==> config.mk <==
export PLATFORM = asap7
export DESIGN_NAME = stream_mux_rr
export DESIGN_NICKNAME = d
export VERILOG_FILES = /design/src/rtl/stream_mux_pkg.sv /design/src/rtl/rr_arbiter.sv /design/src/rtl/stream_mux_rr.sv
export SDC_FILE = /design/constraint.sdc
export NUM_CORES = 1
export LEC_CHECK = 0
export BUFFER_PORTS_ARGS = -buffer_cell BUFx2_ASAP7_75t_R
export CAP_MARGIN = 20
export CORE_MARGIN = 1.5
export CORE_UTILIZATION = 30
export CORNER = WC
export DETAILED_ROUTE_END_ITERATION = 16
export PLACE_DENSITY = 0.68
export SLEW_MARGIN = 15
export SYNTH_ARGS = -nofsm -noshare
export SYNTH_HDL_FRONTEND = slang
export SYNTH_SLANG_ARGS = --single-unit
==> constraint.sdc <==
# times in ps, capacitances in fF
create_clock -name clk -period 730 [get_ports clk]
set_input_delay 0 -clock clk [delete_from_list [all_inputs] [get_ports clk]]
set_output_delay 0 -clock clk [all_outputs]
set_load 2 [all_outputs]
==> src/rtl/stream_mux_pkg.sv <==
// Shared constants and helpers for the stream_mux_rr streaming multiplexer.
package stream_mux_pkg;

    localparam logic MODE_RR    = 1'b0;
    localparam logic MODE_FIXED = 1'b1;

    // Widest channel vector the index helper accepts; callers zero-extend to this.
    localparam int MAX_CH = 16;

    function automatic logic [3:0] onehot_to_idx(input logic [MAX_CH-1:0] onehot);
        logic [3:0] idx;
        idx = '0;
        for (int i = 0; i < MAX_CH; i++) begin
            if (onehot[i]) begin
                idx = idx | 4'(i);
            end
        end
        return idx;
    endfunction

endpackage

==> src/rtl/rr_arbiter.sv <==
// Combinational round-robin arbiter: first requester at or above ptr, wrapping modulo NUM_CH.
module rr_arbiter #(
    parameter int NUM_CH = 4,
    parameter int CH_W   = $clog2(NUM_CH)
) (
    input  logic [NUM_CH-1:0] req,
    input  logic [CH_W-1:0]   ptr,
    output logic [NUM_CH-1:0] grant
);

    logic [CH_W:0]   sum;
    logic [CH_W-1:0] idx;
    logic            found;

    always_comb begin
        grant = '0;
        found = 1'b0;
        sum   = '0;
        idx   = '0;
        for (int o = 0; o < NUM_CH; o++) begin
            sum = {1'b0, ptr} + (CH_W+1)'(o);
            if (sum >= (CH_W+1)'(NUM_CH)) begin
                sum = sum - (CH_W+1)'(NUM_CH);
            end
            idx = sum[CH_W-1:0];
            if (!found && req[idx]) begin
                grant[idx] = 1'b1;
                found      = 1'b1;
            end
        end
    end

endmodule

==> src/rtl/stream_mux_rr.sv <==
// N-channel valid/ready stream mux with round-robin or fixed select and a registered output.
// Define STREAM_MUX_LOCK_EN to hold the grant on one channel until its in_last beat.
module stream_mux_rr
    import stream_mux_pkg::*;
#(
    parameter int NUM_CH = 4,
    parameter int WIDTH  = 8,
    parameter int CH_W   = $clog2(NUM_CH)
) (
    input  logic                    clk,
    input  logic                    rst,
    input  logic [NUM_CH*WIDTH-1:0] in_data,
    input  logic [NUM_CH-1:0]       in_valid,
    input  logic [NUM_CH-1:0]       in_last,
    output logic [NUM_CH-1:0]       in_ready,
    input  logic                    mode,
    input  logic [CH_W-1:0]         sel,
    output logic [WIDTH-1:0]        out_data,
    output logic [CH_W-1:0]         out_ch,
    output logic                    out_last,
    output logic                    out_valid,
    input  logic                    out_ready
);

    logic [WIDTH-1:0]  out_data_reg;
    logic [CH_W-1:0]   out_ch_reg;
    logic              out_last_reg;
    logic              out_valid_reg;
    logic [CH_W-1:0]   ptr_reg;

    logic [NUM_CH-1:0] rr_grant;
    logic [NUM_CH-1:0] fixed_grant;
    logic [NUM_CH-1:0] base_grant;
    logic [NUM_CH-1:0] grant;
    logic [NUM_CH-1:0] xfer_vec;
    logic              can_accept;
    logic              xfer;
    logic              xfer_last;
    logic [CH_W-1:0]   xfer_ch;
    logic [WIDTH-1:0]  xfer_data;
    logic              ptr_advance;
    logic [CH_W-1:0]   ptr_next;

    rr_arbiter #(
        .NUM_CH (NUM_CH),
        .CH_W   (CH_W)
    ) u_arb (
        .req   (in_valid),
        .ptr   (ptr_reg),
        .grant (rr_grant)
    );

    // An out-of-range sel matches no channel, so no grant is produced.
    generate
        for (genvar gi = 0; gi < NUM_CH; gi++) begin : g_fixed
            assign fixed_grant[gi] = (sel == CH_W'(gi));
        end
    endgenerate

    assign base_grant = (mode == MODE_FIXED) ? fixed_grant : rr_grant;

`ifdef STREAM_MUX_LOCK_EN
    logic              locked_reg;
    logic [CH_W-1:0]   lock_ch_reg;
    logic [NUM_CH-1:0] lock_grant;

    generate
        for (genvar gi = 0; gi < NUM_CH; gi++) begin : g_lock
            assign lock_grant[gi] = (lock_ch_reg == CH_W'(gi));
        end
    endgenerate

    assign grant       = locked_reg ? lock_grant : base_grant;
    assign ptr_advance = xfer && xfer_last && (mode == MODE_RR);

    always_ff @(posedge clk or posedge rst) begin
        if (rst) begin
            locked_reg  <= 1'b0;
            lock_ch_reg <= '0;
        end else if (xfer) begin
            locked_reg  <= !xfer_last;
            lock_ch_reg <= xfer_ch;
        end
    end
`else
    assign grant       = base_grant;
    assign ptr_advance = xfer && (mode == MODE_RR);
`endif

    assign can_accept = !out_valid_reg || out_ready;
    // rst gates in_ready directly: the empty output stage would otherwise look ready.
    assign in_ready   = grant & {NUM_CH{can_accept && !rst}};
    assign xfer_vec   = in_valid & in_ready;
    assign xfer       = |xfer_vec;
    assign xfer_last  = |(xfer_vec & in_last);
    assign xfer_ch    = CH_W'(onehot_to_idx(MAX_CH'(xfer_vec)));
    assign ptr_next   = (xfer_ch == CH_W'(NUM_CH-1)) ? '0 : xfer_ch + CH_W'(1);

    always_comb begin
        xfer_data = '0;
        for (int i = 0; i < NUM_CH; i++) begin
            if (xfer_vec[i]) begin
                xfer_data = xfer_data | in_data[i*WIDTH +: WIDTH];
            end
        end
    end

    always_ff @(posedge clk or posedge rst) begin
        if (rst) begin
            out_data_reg  <= '0;
            out_ch_reg    <= '0;
            out_last_reg  <= 1'b0;
            out_valid_reg <= 1'b0;
        end else if (xfer) begin
            out_data_reg  <= xfer_data;
            out_ch_reg    <= xfer_ch;
            out_last_reg  <= xfer_last;
            out_valid_reg <= 1'b1;
        end else if (out_ready) begin
            out_valid_reg <= 1'b0;
        end
    end

    always_ff @(posedge clk or posedge rst) begin
        if (rst) begin
            ptr_reg <= '0;
        end else if (ptr_advance) begin
            ptr_reg <= ptr_next;
        end
    end

    assign out_data  = out_data_reg;
    assign out_ch    = out_ch_reg;
    assign out_last  = out_last_reg;
    assign out_valid = out_valid_reg;

endmodule
==> asap7_excerpts/config.mk <==
# Excerpt of asap7/config.mk
# The design's config.mk overrides what is set with ?=.
export DONT_USE_CELLS          = *x1p*_ASAP7* *xp*_ASAP7*
export DONT_USE_CELLS          += SDF* ICG*
export IO_PLACER_H             ?= M4
export IO_PLACER_V             ?= M5
export PLACE_DENSITY ?= 0.60
export MIN_ROUTING_LAYER       ?= M2
export MIN_CLK_ROUTING_LAYER   ?= M4
export MAX_ROUTING_LAYER       ?= M7
==> asap7_excerpts/tech.lef <==
# Excerpt of asap7/lef/asap7_tech_1x_201209.lef
LAYER M2
  TYPE ROUTING ;
  DIRECTION HORIZONTAL ;
  WIDTH 0.018 ;
  PITCH 0.045 0.036 ;
END M2
LAYER M3
  TYPE ROUTING ;
  DIRECTION VERTICAL ;
  PITCH 0.036 ;
  WIDTH 0.018 ;
END M3
LAYER M4
  TYPE ROUTING ;
  DIRECTION HORIZONTAL ;
  PITCH 0.048 ;
  WIDTH 0.024 ;
END M4
LAYER M5
  TYPE ROUTING ;
  DIRECTION VERTICAL ;
  PITCH 0.048 ;
  WIDTH 0.024 ;
END M5
LAYER M6
  TYPE ROUTING ;
  DIRECTION HORIZONTAL ;
  PITCH 0.064 ;
  WIDTH 0.032 ;
END M6
LAYER M7
  TYPE ROUTING ;
  DIRECTION VERTICAL ;
  PITCH 0.064 ;
  WIDTH 0.032 ;
  TYPE ROUTING ;
  DIRECTION VERTICAL ;
END M7
# Excerpt of asap7/lef/asap7sc7p5t_28_R_1x_220121a.lef
SITE asap7sc7p5t
  CLASS CORE ;
  SIZE 0.054 BY 0.270 ;
END asap7sc7p5t
==> asap7_excerpts/setRC.tcl <==
# Excerpt of asap7/setRC.tcl
# kohm/um and fF/um, for estimates until the routed wires are extracted.
set_layer_rc -layer M2 -resistance 4.62311E-02 -capacitance 1.84542E-01
set_layer_rc -layer M3 -resistance 3.63251E-02 -capacitance 1.53955E-01
set_layer_rc -layer M4 -resistance 2.03083E-02 -capacitance 1.89434E-01
set_layer_rc -layer M5 -resistance 1.93005E-02 -capacitance 1.71593E-01
set_layer_rc -layer M6 -resistance 1.18619E-02 -capacitance 1.76146E-01
set_layer_rc -layer M7 -resistance 1.25311E-02 -capacitance 1.47030E-01
set_wire_rc -signal -resistance 3.23151E-02 -capacitance 1.73323E-01
set_wire_rc -clock -resistance 5.13971E-02 -capacitance 1.44549E-01
==> asap7_excerpts/cells.lib <==
/* An excerpt, not the whole library; the values are those that the flow read. It holds, for a
   selection of cell families, the type with the most instances after synthesis of the first run. It
   also covers part of the worst setup path after layout of the first run. Delay tables are given
   for some arcs of that path. Where several tables fit an arc's edges, the slowest sets its delay;
   tables that set no delay on this path are left out. All files have the units and conditions of
   the first. Everything else is left out. */
/* asap7/lib/NLDM/asap7sc7p5t_AO_RVT_SS_nldm_211120.lib.gz */
library (asap7sc7p5t_AO_RVT_SS_nldm_211120) {
  delay_model : table_lookup;
  capacitive_load_unit (1,ff);
  leakage_power_unit : "1pW";
  time_unit : "1ps";
  voltage_unit : "1V";
  nom_temperature : 100;
  nom_voltage : 0.63;
  operating_conditions (PVT_0P63V_100C) {
    process : 1;
    temperature : 100;
    voltage : 0.63;
  }
  lu_table_template (delay_template_7x7_x1) {
    variable_1 : input_net_transition;
    variable_2 : total_output_net_capacitance;
  }
  cell (AO21x1_ASAP7_75t_R) {
    area : 0.08748;
    pin (Y) {
      direction : output;
      function : "(A1 * A2) + (B)";
      timing () {
        related_pin : "B";
        timing_sense : positive_unate;
        timing_type : combinational;
        when : "(!A1 * A2)";
        cell_rise (delay_template_7x7_x1) {
          index_1 ("5, 10, 20, 40, 80, 160, 320");
          index_2 ("0.72, 1.44, 2.88, 5.76, 11.52, 23.04, 46.08");
          values ( \
            "19.6543, 24.6058, 34.0038, 52.509, 89.3497, 162.938, 310.063", \
            "21.4816, 26.4092, 35.837, 54.3619, 91.2158, 164.803, 311.894", \
            "25.0036, 29.9268, 39.3891, 57.9067, 94.7838, 168.369, 315.478", \
            "30.6768, 35.6699, 45.143, 63.7159, 100.612, 174.238, 321.329", \
            "38.6171, 43.681, 53.1996, 71.8767, 108.809, 182.415, 329.525", \
            "49.503, 54.7643, 64.3441, 82.9674, 120.145, 193.583, 340.705", \
            "64.017, 69.8778, 79.7196, 98.3889, 135.352, 209.259, 356.42" \
          );
        }
      }
    }
    pin (A1) {
      direction : input;
      capacitance : 0.514506;
      rise_capacitance : 0.514506;
      fall_capacitance : 0.50706;
    }
    pin (A2) {
      direction : input;
      capacitance : 0.528252;
      rise_capacitance : 0.528014;
      fall_capacitance : 0.528252;
    }
    pin (B) {
      direction : input;
      capacitance : 0.529141;
      rise_capacitance : 0.525341;
      fall_capacitance : 0.529141;
    }
  }
  cell (AO221x1_ASAP7_75t_R) {
    area : 0.1458;
    leakage_power () {
      value : 1552.65;
    }
    pin (Y) {
      direction : output;
      function : "(A1 * A2) + (B1 * B2) + (C)";
    }
    pin (A1) {
      direction : input;
      capacitance : 0.437155;
      rise_capacitance : 0.434319;
      fall_capacitance : 0.437155;
    }
    pin (A2) {
      direction : input;
      capacitance : 0.404668;
      rise_capacitance : 0.403759;
      fall_capacitance : 0.404668;
    }
    pin (B1) {
      direction : input;
      capacitance : 0.483656;
      rise_capacitance : 0.483545;
      fall_capacitance : 0.483656;
    }
    pin (B2) {
      direction : input;
      capacitance : 0.451061;
      rise_capacitance : 0.451061;
      fall_capacitance : 0.44697;
    }
    pin (C) {
      direction : input;
      capacitance : 0.447895;
      rise_capacitance : 0.443705;
      fall_capacitance : 0.447895;
    }
  }
}
/* asap7/lib/NLDM/asap7sc7p5t_INVBUF_RVT_SS_nldm_220122.lib.gz */
library (asap7sc7p5t_INVBUF_RVT_SS_nldm_211120) {
  cell (INVx1_ASAP7_75t_R) {
    area : 0.04374;
    leakage_power () {
      value : 707.158;
    }
    pin (Y) {
      direction : output;
      function : "!A";
    }
    pin (A) {
      direction : input;
      capacitance : 0.578766;
      rise_capacitance : 0.578766;
      fall_capacitance : 0.578112;
    }
  }
}
/* asap7/lib/NLDM/asap7sc7p5t_OA_RVT_SS_nldm_211120.lib.gz */
library (asap7sc7p5t_OA_RVT_SS_nldm_211120) {
  cell (OA21x2_ASAP7_75t_R) {
    area : 0.10206;
    leakage_power () {
      value : 2495.68;
    }
    pin (Y) {
      direction : output;
      function : "(A1 * B) + (A2 * B)";
    }
    pin (A1) {
      direction : input;
      capacitance : 0.513005;
      rise_capacitance : 0.508331;
      fall_capacitance : 0.513005;
    }
    pin (A2) {
      direction : input;
      capacitance : 0.542924;
      rise_capacitance : 0.542924;
      fall_capacitance : 0.542145;
    }
    pin (B) {
      direction : input;
      capacitance : 0.531608;
      rise_capacitance : 0.531608;
      fall_capacitance : 0.525547;
    }
  }
}
/* asap7/lib/NLDM/asap7sc7p5t_SEQ_RVT_SS_nldm_220123.lib */
library (asap7sc7p5t_SEQ_RVT_SS_nldm_220123) {
  cell (DFFASRHQNx1_ASAP7_75t_R) {
    area : 0.37908;
    leakage_power () {
      value : 4004.39;
    }
    pin (QN) {
      direction : output;
      function : "IQN";
    }
    pin (CLK) {
      direction : input;
      capacitance : 0.433982;
      rise_capacitance : 0.433982;
      fall_capacitance : 0.433396;
    }
    pin (D) {
      direction : input;
      capacitance : 0.527811;
      rise_capacitance : 0.527811;
      fall_capacitance : 0.521693;
    }
    pin (RESETN) {
      direction : input;
      capacitance : 0.704025;
      rise_capacitance : 0.704025;
      fall_capacitance : 0.701066;
    }
    pin (SETN) {
      direction : input;
      capacitance : 1.02641;
      rise_capacitance : 1.02641;
      fall_capacitance : 1.0259;
    }
    ff (IQN,IQNN) {
      clear : "!SETN";
      clocked_on : "CLK";
      next_state : "!D";
      preset : "!RESETN";
    }
  }
}
/* asap7/lib/NLDM/asap7sc7p5t_SIMPLE_RVT_SS_nldm_211120.lib.gz */
library (asap7sc7p5t_SIMPLE_RVT_SS_nldm_211120) {
  lu_table_template (delay_template_7x7_x1) {
    variable_1 : input_net_transition;
    variable_2 : total_output_net_capacitance;
  }
  cell (AND3x1_ASAP7_75t_R) {
    area : 0.08748;
    pin (Y) {
      direction : output;
      function : "(A * B * C)";
      timing () {
        related_pin : "B";
        timing_sense : positive_unate;
        timing_type : combinational;
        cell_rise (delay_template_7x7_x1) {
          index_1 ("5, 10, 20, 40, 80, 160, 320");
          index_2 ("0.72, 1.44, 2.88, 5.76, 11.52, 23.04, 46.08");
          values ( \
            "33.6569, 39.564, 49.8215, 68.7837, 105.788, 179.452, 326.543", \
            "34.9345, 40.8306, 51.0762, 70.0418, 107.052, 180.686, 327.81", \
            "37.3614, 43.2361, 53.491, 72.458, 109.476, 183.121, 330.244", \
            "42.0792, 47.922, 58.1606, 77.1528, 114.174, 187.835, 334.959", \
            "49.7232, 55.8127, 66.2877, 85.4191, 122.484, 196.174, 343.306", \
            "61.1258, 67.4347, 78.0918, 97.4716, 134.817, 208.641, 355.692", \
            "77.8002, 84.6738, 95.8631, 115.464, 152.936, 227.205, 374.672" \
          );
        }
      }
    }
    pin (A) {
      direction : input;
      capacitance : 0.548668;
      rise_capacitance : 0.547046;
      fall_capacitance : 0.548668;
    }
    pin (B) {
      direction : input;
      capacitance : 0.511133;
      rise_capacitance : 0.511133;
      fall_capacitance : 0.501984;
    }
    pin (C) {
      direction : input;
      capacitance : 0.510343;
      rise_capacitance : 0.510343;
      fall_capacitance : 0.499426;
    }
  }
}
**Word level (Yosys, flattened, before mapping)**

Cells that the tools add are included.

- Logic and storage cells: 96
- Output and inout bits: 16
- Input port bits: 46
- Register bits: 14

- Reductions and logical operators: 19
- Equal/unequal tests: 4
- Bitwise logic cells: 10
- $add $sub $neg: 8
- Multiplexer cells: 38
- $lt $le $gt $ge: 12

Operators by type and width:

| kind | number |
|---|---|
| 2-to-1 mux 8 bit | 4 |
| bitwise OR 8 bit | 3 |
| 2-to-1 mux 4 bit | 5 |
| 2-to-1 mux 1 bit | 14 |
| 2-to-1 mux 2 bit | 7 |
| bitwise AND 4 bit | 3 |
| < comparator 2 x 3 -> 1 bit (second input constant) | 4 |
| bitwise OR 4 bit | 3 |
| >= comparator 3 bit (second input constant) | 3 |
| logical AND 1 bit | 9 |
| binary-select mux 1 bit (select 2 bit) | 4 |
| demux 1 bit (select 2 bit) | 4 |
| >= comparator 2 x 1 -> 1 bit (second input constant) | 4 |
| OR reduction 4 bit | 2 |
| subtractor 2 x 1 -> 2 bit (second input constant) | 4 |
| adder 2 x 2 -> 3 bit (second input constant) | 2 |
| == test 2 bit (second input constant) | 3 |
| zero test 1 bit | 5 |
| adder 2 x 1 -> 3 bit (second input constant) | 1 |
| >= comparator 2 x 3 -> 1 bit (second input constant) | 1 |
| adder 2 x 1 -> 2 bit (second input constant) | 1 |
| == test 2 x 1 -> 1 bit (second input constant) | 1 |
| zero test 2 bit | 1 |
| nonzero test 2 bit | 1 |
| 2 further kinds | 2 |

**Depth between registers and ports, before layout**

Gate-level depths: netlist of the first run.

- Depth after elaboration: 24
- Depth in mapped cells: 8

**By module**

From an unflattened synthesis of the first run, not the netlist that was laid out.

- Cells, all modules: 132
- Area, all modules: 17.452 um^2

Modules (own cells, without submodules):

| module | sequential area each (um^2) | times used | area an instance (um^2) | cells an instance |
|---|---|---|---|---|
| stream_mux_rr | 5.307 | 1 | 14.565 | 108 |
| rr_arbiter | 0.000 | 1 | 2.887 | 24 |

**Worst setup path after synthesis of the first run**

OpenSTA, ideal clock, no wires.

- Path kind: reg-to-reg
- Start: reg ptr_reg[1]
- End: reg out_data_reg[0] (netlist: out_data[0])
- Path slack: 288.5 ps
- Data arrival time: 406.8 ps
- Data required time: 695.3 ps
- Clock period less this slack: 441.5 ps
- Cell stages (with the launch flop): 8
- Path through: DFFASRHQNx1 INVx1 AO21x1 AO32x1 AND3x1 BUFx3 NOR3x1 OA21x2

- Cells in the longest elaborated chain, start to end: 24
- Elaborated cells between the ends (all ways): 70
- Classes of those cells: add/sub: 7; order compare: 12; mux: 32; bitwise: 8; reduce/logical: 11

RTL lines:

| what | RTL line | source |
|---|---|---|
| from (decl) | stream_mux_rr.sv:29 | `logic [CH_W-1:0] ptr_reg;` |
| from (signal assigned) | stream_mux_rr.sv:128 | `ptr_reg <= ptr_next;` |
| parallel branches: the longest is 13 deep, another holds adder 2 x 1 -> 3 bit | - |  |
| 2-to-1 mux 4 bit * | rr_arbiter.sv:26 | `if (!found && req[idx]) begin` |
| 2-to-1 mux 4 bit * | stream_mux_rr.sv:60 | `assign base_grant = (mode == MODE_FIXED) ? fixed_grant : rr_grant;` |
| bitwise AND 4 bit * | stream_mux_rr.sv:92 | `assign in_ready = grant & {NUM_CH{can_accept && !rst}};` |
| bitwise AND 4 bit * | stream_mux_rr.sv:93 | `assign xfer_vec = in_valid & in_ready;` |
| 2-to-1 mux 8 bit | stream_mux_rr.sv:102 | `if (xfer_vec[i]) begin` |
| bitwise OR 8 bit | stream_mux_rr.sv:103 | `xfer_data = xfer_data \| in_data[i*WIDTH +: WIDTH];` |
| 2-to-1 mux 8 bit | stream_mux_rr.sv:102 |  |
| bitwise OR 8 bit | stream_mux_rr.sv:103 |  |
| 2-to-1 mux 8 bit | stream_mux_rr.sv:102 |  |
| bitwise OR 8 bit | stream_mux_rr.sv:103 |  |
| 2-to-1 mux 8 bit | stream_mux_rr.sv:102 |  |
| to (signal assigned) | stream_mux_rr.sv:115 | `out_data_reg <= xfer_data;` |
| to (decl) | stream_mux_rr.sv:25 | `logic [WIDTH-1:0] out_data_reg;` |

Mark *: on every way between the ends. The select of a mux whose other input is x is not followed.
A chain may end at the register's enable or synchronous reset.

**Final worst setup path of the first run**

- Start: reg ptr_reg[1]
- End: reg out_valid_reg (netlist: out_valid)

- Cells in the longest elaborated chain, start to end: 19
- Elaborated cells between the ends (all ways): 65
- Classes of those cells: add/sub: 7; order compare: 12; mux: 29; bitwise: 5; reduce/logical: 12

RTL lines:

| what | RTL line | source |
|---|---|---|
| parallel branches: the longest is 13 deep, another holds adder 2 x 1 -> 3 bit | - |  |
| 2-to-1 mux 4 bit * | rr_arbiter.sv:26 |  |
| 2-to-1 mux 4 bit * | stream_mux_rr.sv:60 |  |
| bitwise AND 4 bit * | stream_mux_rr.sv:92 |  |
| bitwise AND 4 bit * | stream_mux_rr.sv:93 |  |
| OR reduction 4 bit * | stream_mux_rr.sv:94 | `assign xfer = \|xfer_vec;` |
| 2-to-1 mux 1 bit or nonzero test 2 bit (tied branches) | - |  |
| to (signal assigned) | stream_mux_rr.sv:113 | `out_valid_reg <= 1'b0;` |
| to (signal assigned) | stream_mux_rr.sv:118 | `out_valid_reg <= 1'b1;` |
| to (signal assigned) | stream_mux_rr.sv:120 | `out_valid_reg <= 1'b0;` |
| to (decl) | stream_mux_rr.sv:28 | `logic out_valid_reg;` |

Marks and branches as above.

**The excerpt's cells in the synthesized netlist of the first run**

Cells by type:

| cell type | number | total area (um^2) |
|---|---|---|
| INVx1 | 18 | 0.787 |
| DFFASRHQNx1 | 14 | 5.307 |
| OA21x2 | 13 | 1.327 |
| AO221x1 | 11 | 1.604 |
| AND3x1 | 6 | 0.525 |
| AO21x1 | 4 | 0.350 |
| types not in the excerpt (22) | 62 | 7.028 |
| total | 128 | 16.927 |

**Slew, load and delay along the final worst setup path of the first run**

Extracted parasitics: loads include the wires, and delays are computed at the effective capacitance, not at the whole load.

- Path kind: reg-to-reg
- Clock arrival at the launching flip-flop: 61.7 ps

Arc by arc:

| cell type | arc | edge in and out | input wire delay (ps) | input slew (ps) | load capacitance (fF) | cell delay (ps) | arrival at the output (ps) |
|---|---|---|---|---|---|---|---|
| DFFASRHQNx1 | CLK->QN | rise->fall | 0.0 | 37.7 | 4.88 | 129.6 | 191.3 |
| INVx1 | A->Y | fall->rise | 0.3 | 82.7 | 3.42 | 54.3 | 245.9 |
| AO21x1 | B->Y | rise->rise | 0.2 | 68.3 | 0.43 | 34.2 | 280.3 |
| AO32x1 | B2->Y | rise->rise | 0.0 | 14.3 | 1.29 | 39.9 | 320.2 |
| AND3x1 | B->Y | rise->rise | 0.1 | 28.9 | 14.23 | 127.9 | 448.2 |
| NOR3x1 | A->Y | rise->fall | 1.7 | 218.5 | 6.94 | 110.2 | 560.1 |
| NAND2x1 | B->Y | fall->rise | 0.8 | 121.6 | 0.58 | 34.3 | 595.1 |

- Data arrival time: 595.2 ps
- Data required time: 761.7 ps
- Path slack: 166.5 ps

==> results of run 1 <==
## worst max-delay path, cell delays in order (launching register included)
cell,delay [ps]
DFFASRHQNx1_ASAP7_75t_R,130
INVx1_ASAP7_75t_R,54
AO21x1_ASAP7_75t_R,34
AO32x1_ASAP7_75t_R,40
AND3x1_ASAP7_75t_R,128
NOR3x1_ASAP7_75t_R,110
NAND2x1_ASAP7_75t_R,34
## power groups by stage
stage	Sequential, mW	Combinational (mW)	Clock, mW
global placement	0.0375	0.0590	0
floorplan	0.0360	0.0472	0
global route	0.0378	0.0633	0.0133
CTS	0.0371	0.0605	0.0129
finish	0.0372	0.0601	0.0127
detailed placement	0.0378	0.0593	0
## layout by cell type (no fill, tap or decap), drive strengths merged
| master | count |
|---|---|
| AND2 | 6 |
| AO32 | 1 |
| NAND2 | 2 |
| AO21 | 4 |
| OA211 | 3 |
| AO22 | 9 |
| OR4 | 9 |
| OAI21 | 3 |
| OA22 | 1 |
| AO31 | 1 |
| AOI21 | 1 |
| AO221 | 11 |
| AND4 | 2 |
| INV | 19 |
| DFFASRHQN | 14 |
| OA21 | 13 |
| OA31 | 1 |
| NOR3 | 3 |
| AND3 | 6 |
| AOI211 | 1 |
| BUF | 78 |
| OR2 | 2 |
| TIEHI | 14 |
| AND5 | 1 |
| NOR2 | 3 |
## cell families after synthesis
logic type / count (synthesis) / synth area share
compound gates: 49 / 0.364
simple gates: 34 / 0.200
buf+inv: 30 / 0.120
flops: 14 / 0.314
other cells: 1 / 0.00258
## per-stage QoR
| stage | hold WS, ps | instances | setup WS [ps] |
|---|---|---|---|
| 2_1_floorplan | 15.6 | 141 | 289 |
| 3_3_place_gp | 47.8 | 245 | 176 |
| 3_5_place_dp | 48.8 | 245 | 168 |
| 4_1_cts | 0.456 | 261 | 164 |
| 5_1_grt | 0.696 | 262 | 140 |
| 6_report | 2.08 | 262 | 167 |
## worst min-delay path by stage
stage,to,depth (start not counted)
floorplan,ptr_reg[0],1
global placement,out_valid,3
detailed placement,out_valid,3
CTS,out_data[6],3
global route,out_data[6],3
finish,out_data[4],3
## final cells by class
cell class | instances | area (sq um) | share of cell area
multi-input cells | 83 | 9.55 | 0.403
repair buffers | 74 | 5.39 | 0.228
flip-flops and latches | 14 | 5.31 | 0.224
well taps | 54 | 1.57 | 0.0665
inverters | 19 | 0.846 | 0.0357
tie cells | 14 | 0.612 | 0.0259
clock buffers | 4 | 0.394 | 0.0166
## layer usage
| metal | vias to the layer above | GRT usage | part of all wire |
|---|---|---|---|
| M6 | 0 | 0 | 0 |
| M1 | 621 | - | - |
| M5 | 0 | 0.0257 | 0.085 |
| M2 | 853 | 0.110 | 0.36 |
| M7 | - | 0 | 0 |
| M4 | 35 | 0.0201 | 0.11 |
| M3 | 127 | 0.0963 | 0.43 |
==> run summary, run 1 <==
The number of different library cells used by synthesis comes to 28. The logs give 0.317 for the max-slew headroom at the worst pin and 167 ps for the flop-to-flop setup slack. The detail route stage leaves a number of antenna-violating nets equal to 0.

For this run, the top clock speed supported by timing is 1770 MHz. The run gives 172 microns as the wire length on M2. The commonest cells after synthesis are 18 x INVx1_ASAP7_75t_R, 14 x DFFASRHQNx1_ASAP7_75t_R, 13 x OA21x2_ASAP7_75t_R, 11 x AO221x1_ASAP7_75t_R. Fill cells in the final layout number 285.

Dividing the detail-routed wire length by the instance count gives 1.80 microns. For the count of final hold-check violations, the log shows 0. The flow ran to the end, and the final reports show no timing, DRC or antenna violations. At the pin with the least slew margin, the transition time is 219 ps. The post-route fraction of the period consumed by the critical path was 0.772. The number of pins with negative max-slew slack in the final report is 0, and the first-pass GRT wire length is 738 microns. For the part of the total power dissipated in combinational logic, the log shows 0.547. The number of gates resized after CTS was 0. TritonCTS built the clock tree. For the total congestion overflow after global routing, the log shows 0. The logs give 1 for the depth of the CTS H-tree and 110 sq um for the die footprint.

The run gives 23 as the maximum number of pins on one net before global-route repair. The wire length after detailed routing is 472 microns, and the post-CTS repair timing setup buffer count is 0. The initial core utilization is 0.312, and the final antenna diode count is 0. The critical path endpoint category was a flip-flop. The number of detailed-routing iterations run before antenna repair was 3; the total number of vias was 1,636.

STA puts the critical path data arrival time at 595 ps. Once placement finished, the instance area stood at 22.3 sq um. The number of hold buffers added after CTS was 12.

Top flip-flop cell by instance count after synthesis: DFFASRHQNx1_ASAP7_75t_R. The classification of the worst-slack hold path was in2reg. The most common cell in the netlist is INVx1_ASAP7_75t_R. The detailed router's first-iteration violation count was 55. The tools report the max-cap violation count as 0.

In this run the critical register-to-register path is launched from ptr_reg[1]. The clock insertion delay at the later pin of the skew report is 63 ps. The synthesized design contains 14 register bits.

Summed over all nets, the half-perimeter wirelength after detailed placement is 372 microns. Setup repair after global routing left no endpoint under its margin. Detail-routed via count per cell: 6.24. The via count of the first global-routing pass was 1,585; the core box area was 54.3 sq um. Power spread over the standard cell area amounts to 4640 nW/um^2.

Summed over all instances, the cell type with the most area after synthesis is DFFASRHQNx1_ASAP7_75t_R. Number of port buffers: 61. The switching portion of total power is 0.356, and the overall power consumption is 0.110 mW. The site row count was 27; the average cell area after synthesis was 0.132 sq um. Launching element of the worst setup path: ptr_reg[1]. Summed over all cells, the static leakage comes to 226 nW.

For the sequential share of the synthesized area, the log shows 0.314. The fraction of registers with async set or reset after synthesis is 1.00, and the number of placed I/O pins is 62. The final critical-path required period was 563 ps; the maximum fanout along the worst path was 21. Measured in cells, the most critical reg-to-reg path has a length of 6.

After routing the design area is 23.7 sq um. VDD sags by at most 1.16 mV. Ranked by total cell area, the synthesized netlist is headed by DFFASRHQNx1_ASAP7_75t_R 31%, AO221x1_ASAP7_75t_R 9.5%, OA21x2_ASAP7_75t_R 7.8%. The ratio of cells with drive above 1 in the final layout is 0.510. Area share of the largest cell type after synthesis: 0.314. Data on the critical path is required at its endpoint by 762 ps.

The clock network fraction of total power was 0.115. The worst hold path begins at in_data[28]. The setup skew after layout is 5.82 ps, and the die outline width is 10.5 microns. Total of warnings raised by yosys: 1. Critical setup path kind: reg2reg.

The endpoint of the lowest-slack register-to-register path was out_valid. The routed design uses 205 microns of M3 wire. The run gives 0.436 as the utilization of the core after routing. The floorplan step set the die height to 10.5 microns. The register with the most flip-flops in the layout has 8 of them. After detailed routing, the M4 layer carries 53 microns of wire. The run gives 0.0514 as the global-route usage over all layers. Synthesis produced 128 cells.

Compared with the post-synthesis result, the final layout area differs by 39.9%. Routability-driven placement finished with a final weighted congestion of 0.529. In the final timing run, aggregate negative setup slack is 0 ps.

The tools report the startpoint type of the worst setup path as a flip-flop. The maximum count of clock buffers along a single path is 2, and the number of nets in the final layout is 255. The tools report the capturing element of the worst setup path as out_valid.

In this run the cell area of the synthesized design comes to 16.9 sq um. The clock slew seen by the registers of the worst setup and hold paths is 41 ps, and the count of final setup violators is 0. The net switching power of the design was 0.0391 mW.

Number of buffers inserted during clock tree synthesis: 3. For this run, design rule violations remaining after detail routing come to 0. The sequential group share of total power is 0.338, and the cell-internal power is 0.0707 mW. CTS saw 14 sinks. The tools report the clock root buffer master as BUFx2_ASAP7_75t_R.
No activity file was read; power rests on OpenSTA's default activity.
==> inputs of run 2 (changes only) <==
==> constraint.sdc (replaced) <==
# times in ps, capacitances in fF
create_clock -name clk -period 580 [get_ports clk]
set_input_delay 0 -clock clk [delete_from_list [all_inputs] [get_ports clk]]
set_output_delay 0 -clock clk [all_outputs]
set_load 2 [all_outputs]
==> run 2 against run 1 <==
Worst hold slack gained 0.54 ps. Largest power group unchanged. Worst setup slack lost 110 ps. Utilization grew 1.6 points. Count of clock-buffer cells in the layout is the same. Die area is the same. First-iteration DRC count shrank 49%. Combinational power grew 27%. Fmax grew 6.8%. Clock skew shrank 1.4 ps.
==> run summary, run 2 (synthesized netlist as in run 1, its figures left out) <==
TritonCTS built the clock tree. The number of placed I/O pins was 62 (unchanged). The logs give 0 ps (unchanged) for the final-layout setup total negative slack and 54.3 sq um (unchanged) for the core box area.

For the total congestion overflow after global routing, the log shows 0 (unchanged). The length of routed M4 wiring is 46 microns (-13%). Relative to the synthesized area, the layout overhead comes to 45.1%. The die outline width works out to 10.5 microns (unchanged). The wire length per cell was 1.74 microns (-3.2%); the clock sink count was 14 (unchanged).

The y dimension of the die works out to 10.5 microns (unchanged). The maximum count of clock buffers along a single path was 2 (unchanged). The detail-routed via count per cell is 6.00 (-3.9%), and the multi-input gate area in the final layout is 9.55 sq um (unchanged). The tools report the filler cell count as 306 (+7.4%). The highest clock rate was 1900 MHz (+6.8%). The library cell used most frequently in the layout, excluding fill and tap cells, is BUFx2_ASAP7_75t_R. The min-delay analysis places its worst path in the category in2reg.

The final critical-path required period works out to 527 ps (-36.1 ps). The flow ran to the end, and the final reports show no timing, DRC or antenna violations. The count of final setup violators is 0 (unchanged). Setup repair after global routing left no endpoint under its margin. The first-pass GRT wire length is 727 microns (-1.5%), and the area taken by flip-flops and latches is 5.31 sq um (unchanged). The number of flip-flops in the largest register was 8 (unchanged); the remaining antenna violation count after routing was 0 (unchanged). The logs give 612 ps (-149 ps) for the required arrival time at the worst endpoint and 110 sq um (unchanged) for the die footprint.

The hold path depth was 3 (unchanged). The tools report the number of detailed-routing iterations run before antenna repair as 4 (+1). The detailed router's first-iteration violation count was 28 (-49%); the power density over the cells was 5670 nW/um^2 (+22%). The total number of vias is 1,644 (+0.49%). The logs give 0 (unchanged) for the count of final hold-check violations and 0 (unchanged) for the post-CTS repair timing setup buffer count. Clock root buffer master: BUFx2_ASAP7_75t_R. The site row count is 27 (unchanged), and the clock slew seen by the registers of the worst setup and hold paths is 41 ps (about the same). The via count of the first global-routing pass is 1,542 (-2.7%), and the number of cells traversed by the worst register-to-register path is 6 (unchanged). The logs give 1.26 mV (+8.8%) for the maximum resistive drop on vdd and 240 nW (+6.3%) for the leakage power total.

The number of buffers inserted during clock tree synthesis was 3 (unchanged). The critical setup path kind was reg2reg. The number of port buffers is 61 (unchanged), and the slew of the pin with the lowest slew margin is 130 ps (-88.6 ps). Leaving out fill and tap cells, the most frequent cells in the layout are 89 x BUFx2_ASAP7_75t_R, 18 x INVx1_ASAP7_75t_R, 14 x DFFASRHQNx1_ASAP7_75t_R, 14 x TIEHIx1_ASAP7_75t_R, 13 x OA21x2_ASAP7_75t_R. The max-cap violation count came out at 0 (unchanged). The clock insertion delay at the later pin of the skew report came out at 63 ps (about the same).

The tools report the maximum number of pins on one net before global-route repair as 23 (unchanged). STA classifies the critical path startpoint as a flip-flop. The run gives 0.312 (unchanged) as the initial core utilization.

Ratio of cells with drive above 1 in the final layout: 0.536 (+0.0267). The run gives 185 microns (+7.6%) as the wire length on M2. The wire length after detailed routing was 478 microns (+1.3%); the total length of routed M3 wires was 201 microns (-2.0%).

The logs give 267 (+4.7%) for the number of nets in the final layout and 4.47 ps (-1.35 ps) for the setup skew after layout. The depth of the CTS H-tree was 1 (unchanged). Last weighted congestion value of the routability-driven placer: 0.515 (-2.8%).

The run gives 0 (unchanged) as the total DRC errors in the routed layout. The run gives 0.0510 (-0.000424) as the global-route usage over all layers. The final antenna diode count was 0 (unchanged); the maximum fanout along the worst path was 12 (-43%). The run gives 24.6 sq um (+3.7%) as the finished layout cell area.

The max-slew headroom at the worst pin was 0.594 (+0.277). The tools report the half-perimeter wire length after detailed placement as 373 microns (+0.19%). The arrival time at the worst endpoint came out at 560 ps (-35 ps). The placed standard-cell area is 22.6 sq um (+0.98%). The number of pins with negative max-slew slack in the final report is 0 (unchanged), and the post-route fraction of the period consumed by the critical path is 0.909 (+0.137). The worst setup path is captured at a flip-flop.
==> run 2: cell types whose count changed in the layout (fill, tap and decap cells not counted), sizes merged <==
cell	before	now
BUF	78	90
==> run 2: per-layer routing <==
| layer | global-route usage | share of wire | up-vias |
|---|---|---|---|
| M2 | 0.111 | 0.39 | 854 |
| M6 | 0 | 0 | 0 |
| M7 | 0 | 0 | - |
| M3 | 0.0915 | 0.42 | 112 |
| M5 | 0.0261 | 0.094 | 0 |
| M1 | - | - | 645 |
| M4 | 0.0219 | 0.096 | 33 |
==> run 2: final timing paths <==
kind,from,to,slack [ps]
worst min-delay path,in_data[24],out_data[0],3
min in group asynchronous,rst,ptr_reg[1],32
worst max register to register,ptr_reg[1],out_valid,53
max in group asynchronous,rst,out_data[4],496
worst min register to register,out_ch[0],out_ch[0],85
worst max-delay path,ptr_reg[1],out_valid,53
==> run 2: power by group <==
part	switching (mW)	total, mW	internal [mW]
sequential	0.00665	0.0465	0.0399
clock	0.00754	0.0162	0.00866
combinational	0.0350	0.0765	0.0413
==> run 2: repair_timing <==
action / in CTS / in global routing
hold buffers: 17 / 5
setup endpoints to repair: 0 / 0
resized for setup: 0 / 0
hold endpoints to repair: 14 / 5
==> run 2: stage by stage <==
stage | instances | power (mW) | util | setup slack [ps] | hold slack, ps
finish | 274 | 0.139 | 0.452 | 52.7 | 2.62
global route | 274 | 0.145 | 0.452 | 27.8 | 0.0260
CTS | 269 | 0.140 | 0.445 | 52.2 | 0.599
detailed placement | 248 | 0.122 | 0.415 | 58.7 | 20.2
global placement | 248 | 0.122 | 0.415 | 69.7 | 18.4
floorplan | 141 | 0.105 | - | 139 | 15.6
==> run 2: worst max-delay path, cell delays in order, from the launching register on <==
cell	delay, ps
DFFASRHQNx1_ASAP7_75t_R	129
INVx1_ASAP7_75t_R	55
AND4x1_ASAP7_75t_R	54
AO221x1_ASAP7_75t_R	75
OR2x2_ASAP7_75t_R	76
NOR3x1_ASAP7_75t_R	73
NAND2x1_ASAP7_75t_R	33
==> run 2: area by class of cell <==
class	count	share of cell area
multi-input cells	83	0.389
repair buffers	86	0.255
flip-flops and latches	14	0.216
well taps	54	0.0641
inverters	19	0.0344
tie cells	14	0.0249
clock buffers	4	0.0160
==> inputs of run 3 (changes only) <==
--- a/config.mk
+++ b/config.mk
@@ -12,6 +12,7 @@
 export CORNER = WC
 export DETAILED_ROUTE_END_ITERATION = 16
 export PLACE_DENSITY = 0.68
+export REMOVE_ABC_BUFFERS = 1
 export SLEW_MARGIN = 15
 export SYNTH_ARGS = -nofsm -noshare
 export SYNTH_HDL_FRONTEND = slang
==> run 3 against run 2 <==
Clock power hardly changed. Non-clock buffer count is 1 lower. Critical path depth stayed put. Cell count is 0.36% lower. Fmax is 2.0% higher. Critical path type unchanged. Critical endpoint is now out_data[5]. Largest cell class unchanged. Largest power group unchanged. Highest routed layer unchanged.
==> run summary, run 3 (synthesized netlist as in run 1, its figures left out) <==
The total DRC errors in the routed layout is 0 (unchanged). The wire length after detailed routing was 484 microns (+1.3%). The number of buffers inserted during clock tree synthesis was 3 (unchanged). Most common library cell in the layout ignoring fill and taps: BUFx2_ASAP7_75t_R. In the layout the commonest cells are 87 x BUFx2_ASAP7_75t_R, 18 x INVx1_ASAP7_75t_R, 14 x DFFASRHQNx1_ASAP7_75t_R, 14 x TIEHIx1_ASAP7_75t_R, 13 x OA21x2_ASAP7_75t_R. The post-route fraction of the period consumed by the critical path is 0.892 (-0.0176), and the number of placed I/O pins is 62 (unchanged).

The slowest stage of the critical path belongs to the cell DFFASRHQNx1_ASAP7_75t_R. The highest clock rate was 1930 MHz (+2.0%). The clock slew seen by the registers of the worst setup and hold paths was 40 ps (about the same). Critical path endpoint category: a flip-flop.

The run gives 1.14 mV (-10%) as the maximum resistive drop on vdd. The clock sink count is 14 (unchanged). The placed standard-cell area was 22.6 sq um (about the same).

The tools report the startpoint type of the worst setup path as a flip-flop. The number of hold-repair buffers added at the cts stage was 21 (+4). The last weighted congestion value of the routability-driven placer was 0.515 (+0.12%). The cell family contributing the most delay on the critical path is simple AND/OR/NAND/NOR gates. The depth of the CTS H-tree is 1 (unchanged). The tools report the max-cap violation count as 0 (unchanged). The count of final hold-check violations was 0 (unchanged); the leakage power total was 245 nW (+2.1%). The maximum count of clock buffers along a single path is 2 (unchanged).

The final-layout setup total negative slack was 0 ps (unchanged); the slew of the pin with the lowest slew margin was 128 ps (-1.94 ps). Ratio of cells with drive above 1 in the final layout: 0.534 (-0.00212). TritonCTS built the clock tree. The post-CTS repair timing setup buffer count was 0 (unchanged); the via count of the first global-routing pass was 1,588 (+3.0%). The initial core utilization was 0.312 (unchanged).

The tools report the worst hold slack as 2.77 ps (+0.151 ps). Final antenna diode count: 0 (unchanged). The total number of vias is 1,649 (+0.30%), and the first-pass GRT wire length is 738 microns (+1.5%). The critical path goes through AND2x2 -> OA31x2 -> OA211x2 -> OR2x2 -> NOR3x1 -> OA21x2. The run finished with clean final reports.

The maximum fanout along the worst path came out at 12 (unchanged). The y dimension of the die is 10.5 microns (unchanged). The maximum number of pins on one net before global-route repair is 23 (unchanged), and the wire length per cell is 1.77 microns (+1.6%).

The worst slack after detailed placement came out at 67.4 ps (+8.70 ps). The tree is rooted in a BUFx2_ASAP7_75t_R. The worst-case setup margin in the final layout was 62.9 ps (+10.2 ps); the detail-routed via count per cell was 6.04 (+0.67%). Die outline width: 10.5 microns (unchanged). The detailed router's first-iteration violation count is 45 (+61%). The final critical-path required period works out to 517 ps (-10.2 ps). The site row count was 27 (unchanged); the highest cell delay on the worst timing path was 133 ps (+4 ps). The number of flip-flops in the largest register was 8 (unchanged); the utilization of the core after routing was 0.451 (-0.00107).

The global-route usage over all layers is 0.0528 (+0.00178). The max-slew headroom at the worst pin was 0.600 (+0.00605). For the filler cell count, the log shows 293 (-4.2%). The setup skew after layout came out at 5.98 ps (+1.51 ps).

The buffer and inverter count on the worst path came out at 0 (-1). The run gives 54.3 sq um (unchanged) as the core box area. By startpoint and endpoint, the worst setup path is classified as reg2reg. The area growth from synthesis to layout is 44.7%. The run gives 557 ps (-3 ps) as the arrival time at the worst endpoint. The classification of the worst-slack hold path is in2reg. Power density over the cells: 5730 nW/um^2 (+1.0%). The required arrival time at the worst endpoint was 620 ps (+7 ps). The logs give 110 sq um (unchanged) for the die footprint and 0 (unchanged) for the count of final setup violators.

The half-perimeter wire length after detailed placement came out at 386 microns (+3.5%). The number of instances resized during post-cts repair was 0 (unchanged). The number of port buffers works out to 61 (unchanged). The tools report the number of pins with negative max-slew slack in the final report as 0 (unchanged).

The number of nets in the final layout was 266 (-0.37%); the remaining antenna violation count after routing was 0 (unchanged). For the number of detailed-routing iterations run before antenna repair, the log shows 4 (unchanged). The run gives 65 ps (about the same) as the clock insertion delay at the later pin of the skew report. For the total congestion overflow after global routing, the log shows 0 (unchanged). The finished layout cell area was 24.5 sq um (-0.24%); the flop-to-flop setup slack was 63 ps (+10 ps). Setup repair after global routing left no endpoint under its margin.
-- run 3: changes by cell type in the layout (fill, tap and decap cells not counted), sizes merged --
cell,delta
BUF,-1
-- run 3: metal layers --
layer / routed length (microns) / GRT usage / up-vias
M7: 0 / 0 / -
M6: 0 / 0 / 0
M5: 51 / 0.0340 / 0
M4: 53 / 0.0208 / 35
M3: 207 / 0.0938 / 126
M2: 172 / 0.112 / 845
M1: - / - / 643
-- run 3: cell type report --
| class | instances | area, sq um | area share |
|---|---|---|---|
| Sequential cell | 14 | 5.31 | 0.217 |
| Inverter | 19 | 0.846 | 0.0345 |
| Clock buffer | 4 | 0.394 | 0.0161 |
| Tie cell | 14 | 0.612 | 0.0250 |
| Tap cell | 54 | 1.57 | 0.0643 |
| Timing Repair Buffer | 85 | 6.21 | 0.254 |
| Multi-Input combinational cell | 83 | 9.55 | 0.390 |
-- run 3: final timing paths --
path / startpoint / endpoint / depth (start not counted)
worst max-delay path: ptr_reg[0] / out_data[5] / 6
worst min-delay path: in_data[26] / out_data[2] / 3
min in group asynchronous: rst / out_data[7] / 4
worst min register to register: out_ch[0] / out_ch[0] / 1
worst max register to register: ptr_reg[0] / out_data[5] / 6
max in group asynchronous: rst / ptr_reg[0] / 4
-- run 3: report_power, final --
part           total, mW  switching [mW]  internal [mW]
clock             0.0164         0.00770        0.00866
combinational     0.0775          0.0352         0.0421
sequential        0.0465         0.00662         0.0399
total              0.140          0.0495         0.0906
-- run 3: metrics by stage --
step	std cells	total power, mW
6_report	273	0.140
5_1_grt	273	0.146
4_1_cts	273	0.142
3_5_place_dp	248	0.122
3_3_place_gp	248	0.122
2_1_floorplan	130	0.0997
-- run 3: tightest hold or removal path, cell delays in order --
cell,delay [ps]
BUFx2_ASAP7_75t_R,23
AO221x1_ASAP7_75t_R,38
OA21x2_ASAP7_75t_R,35
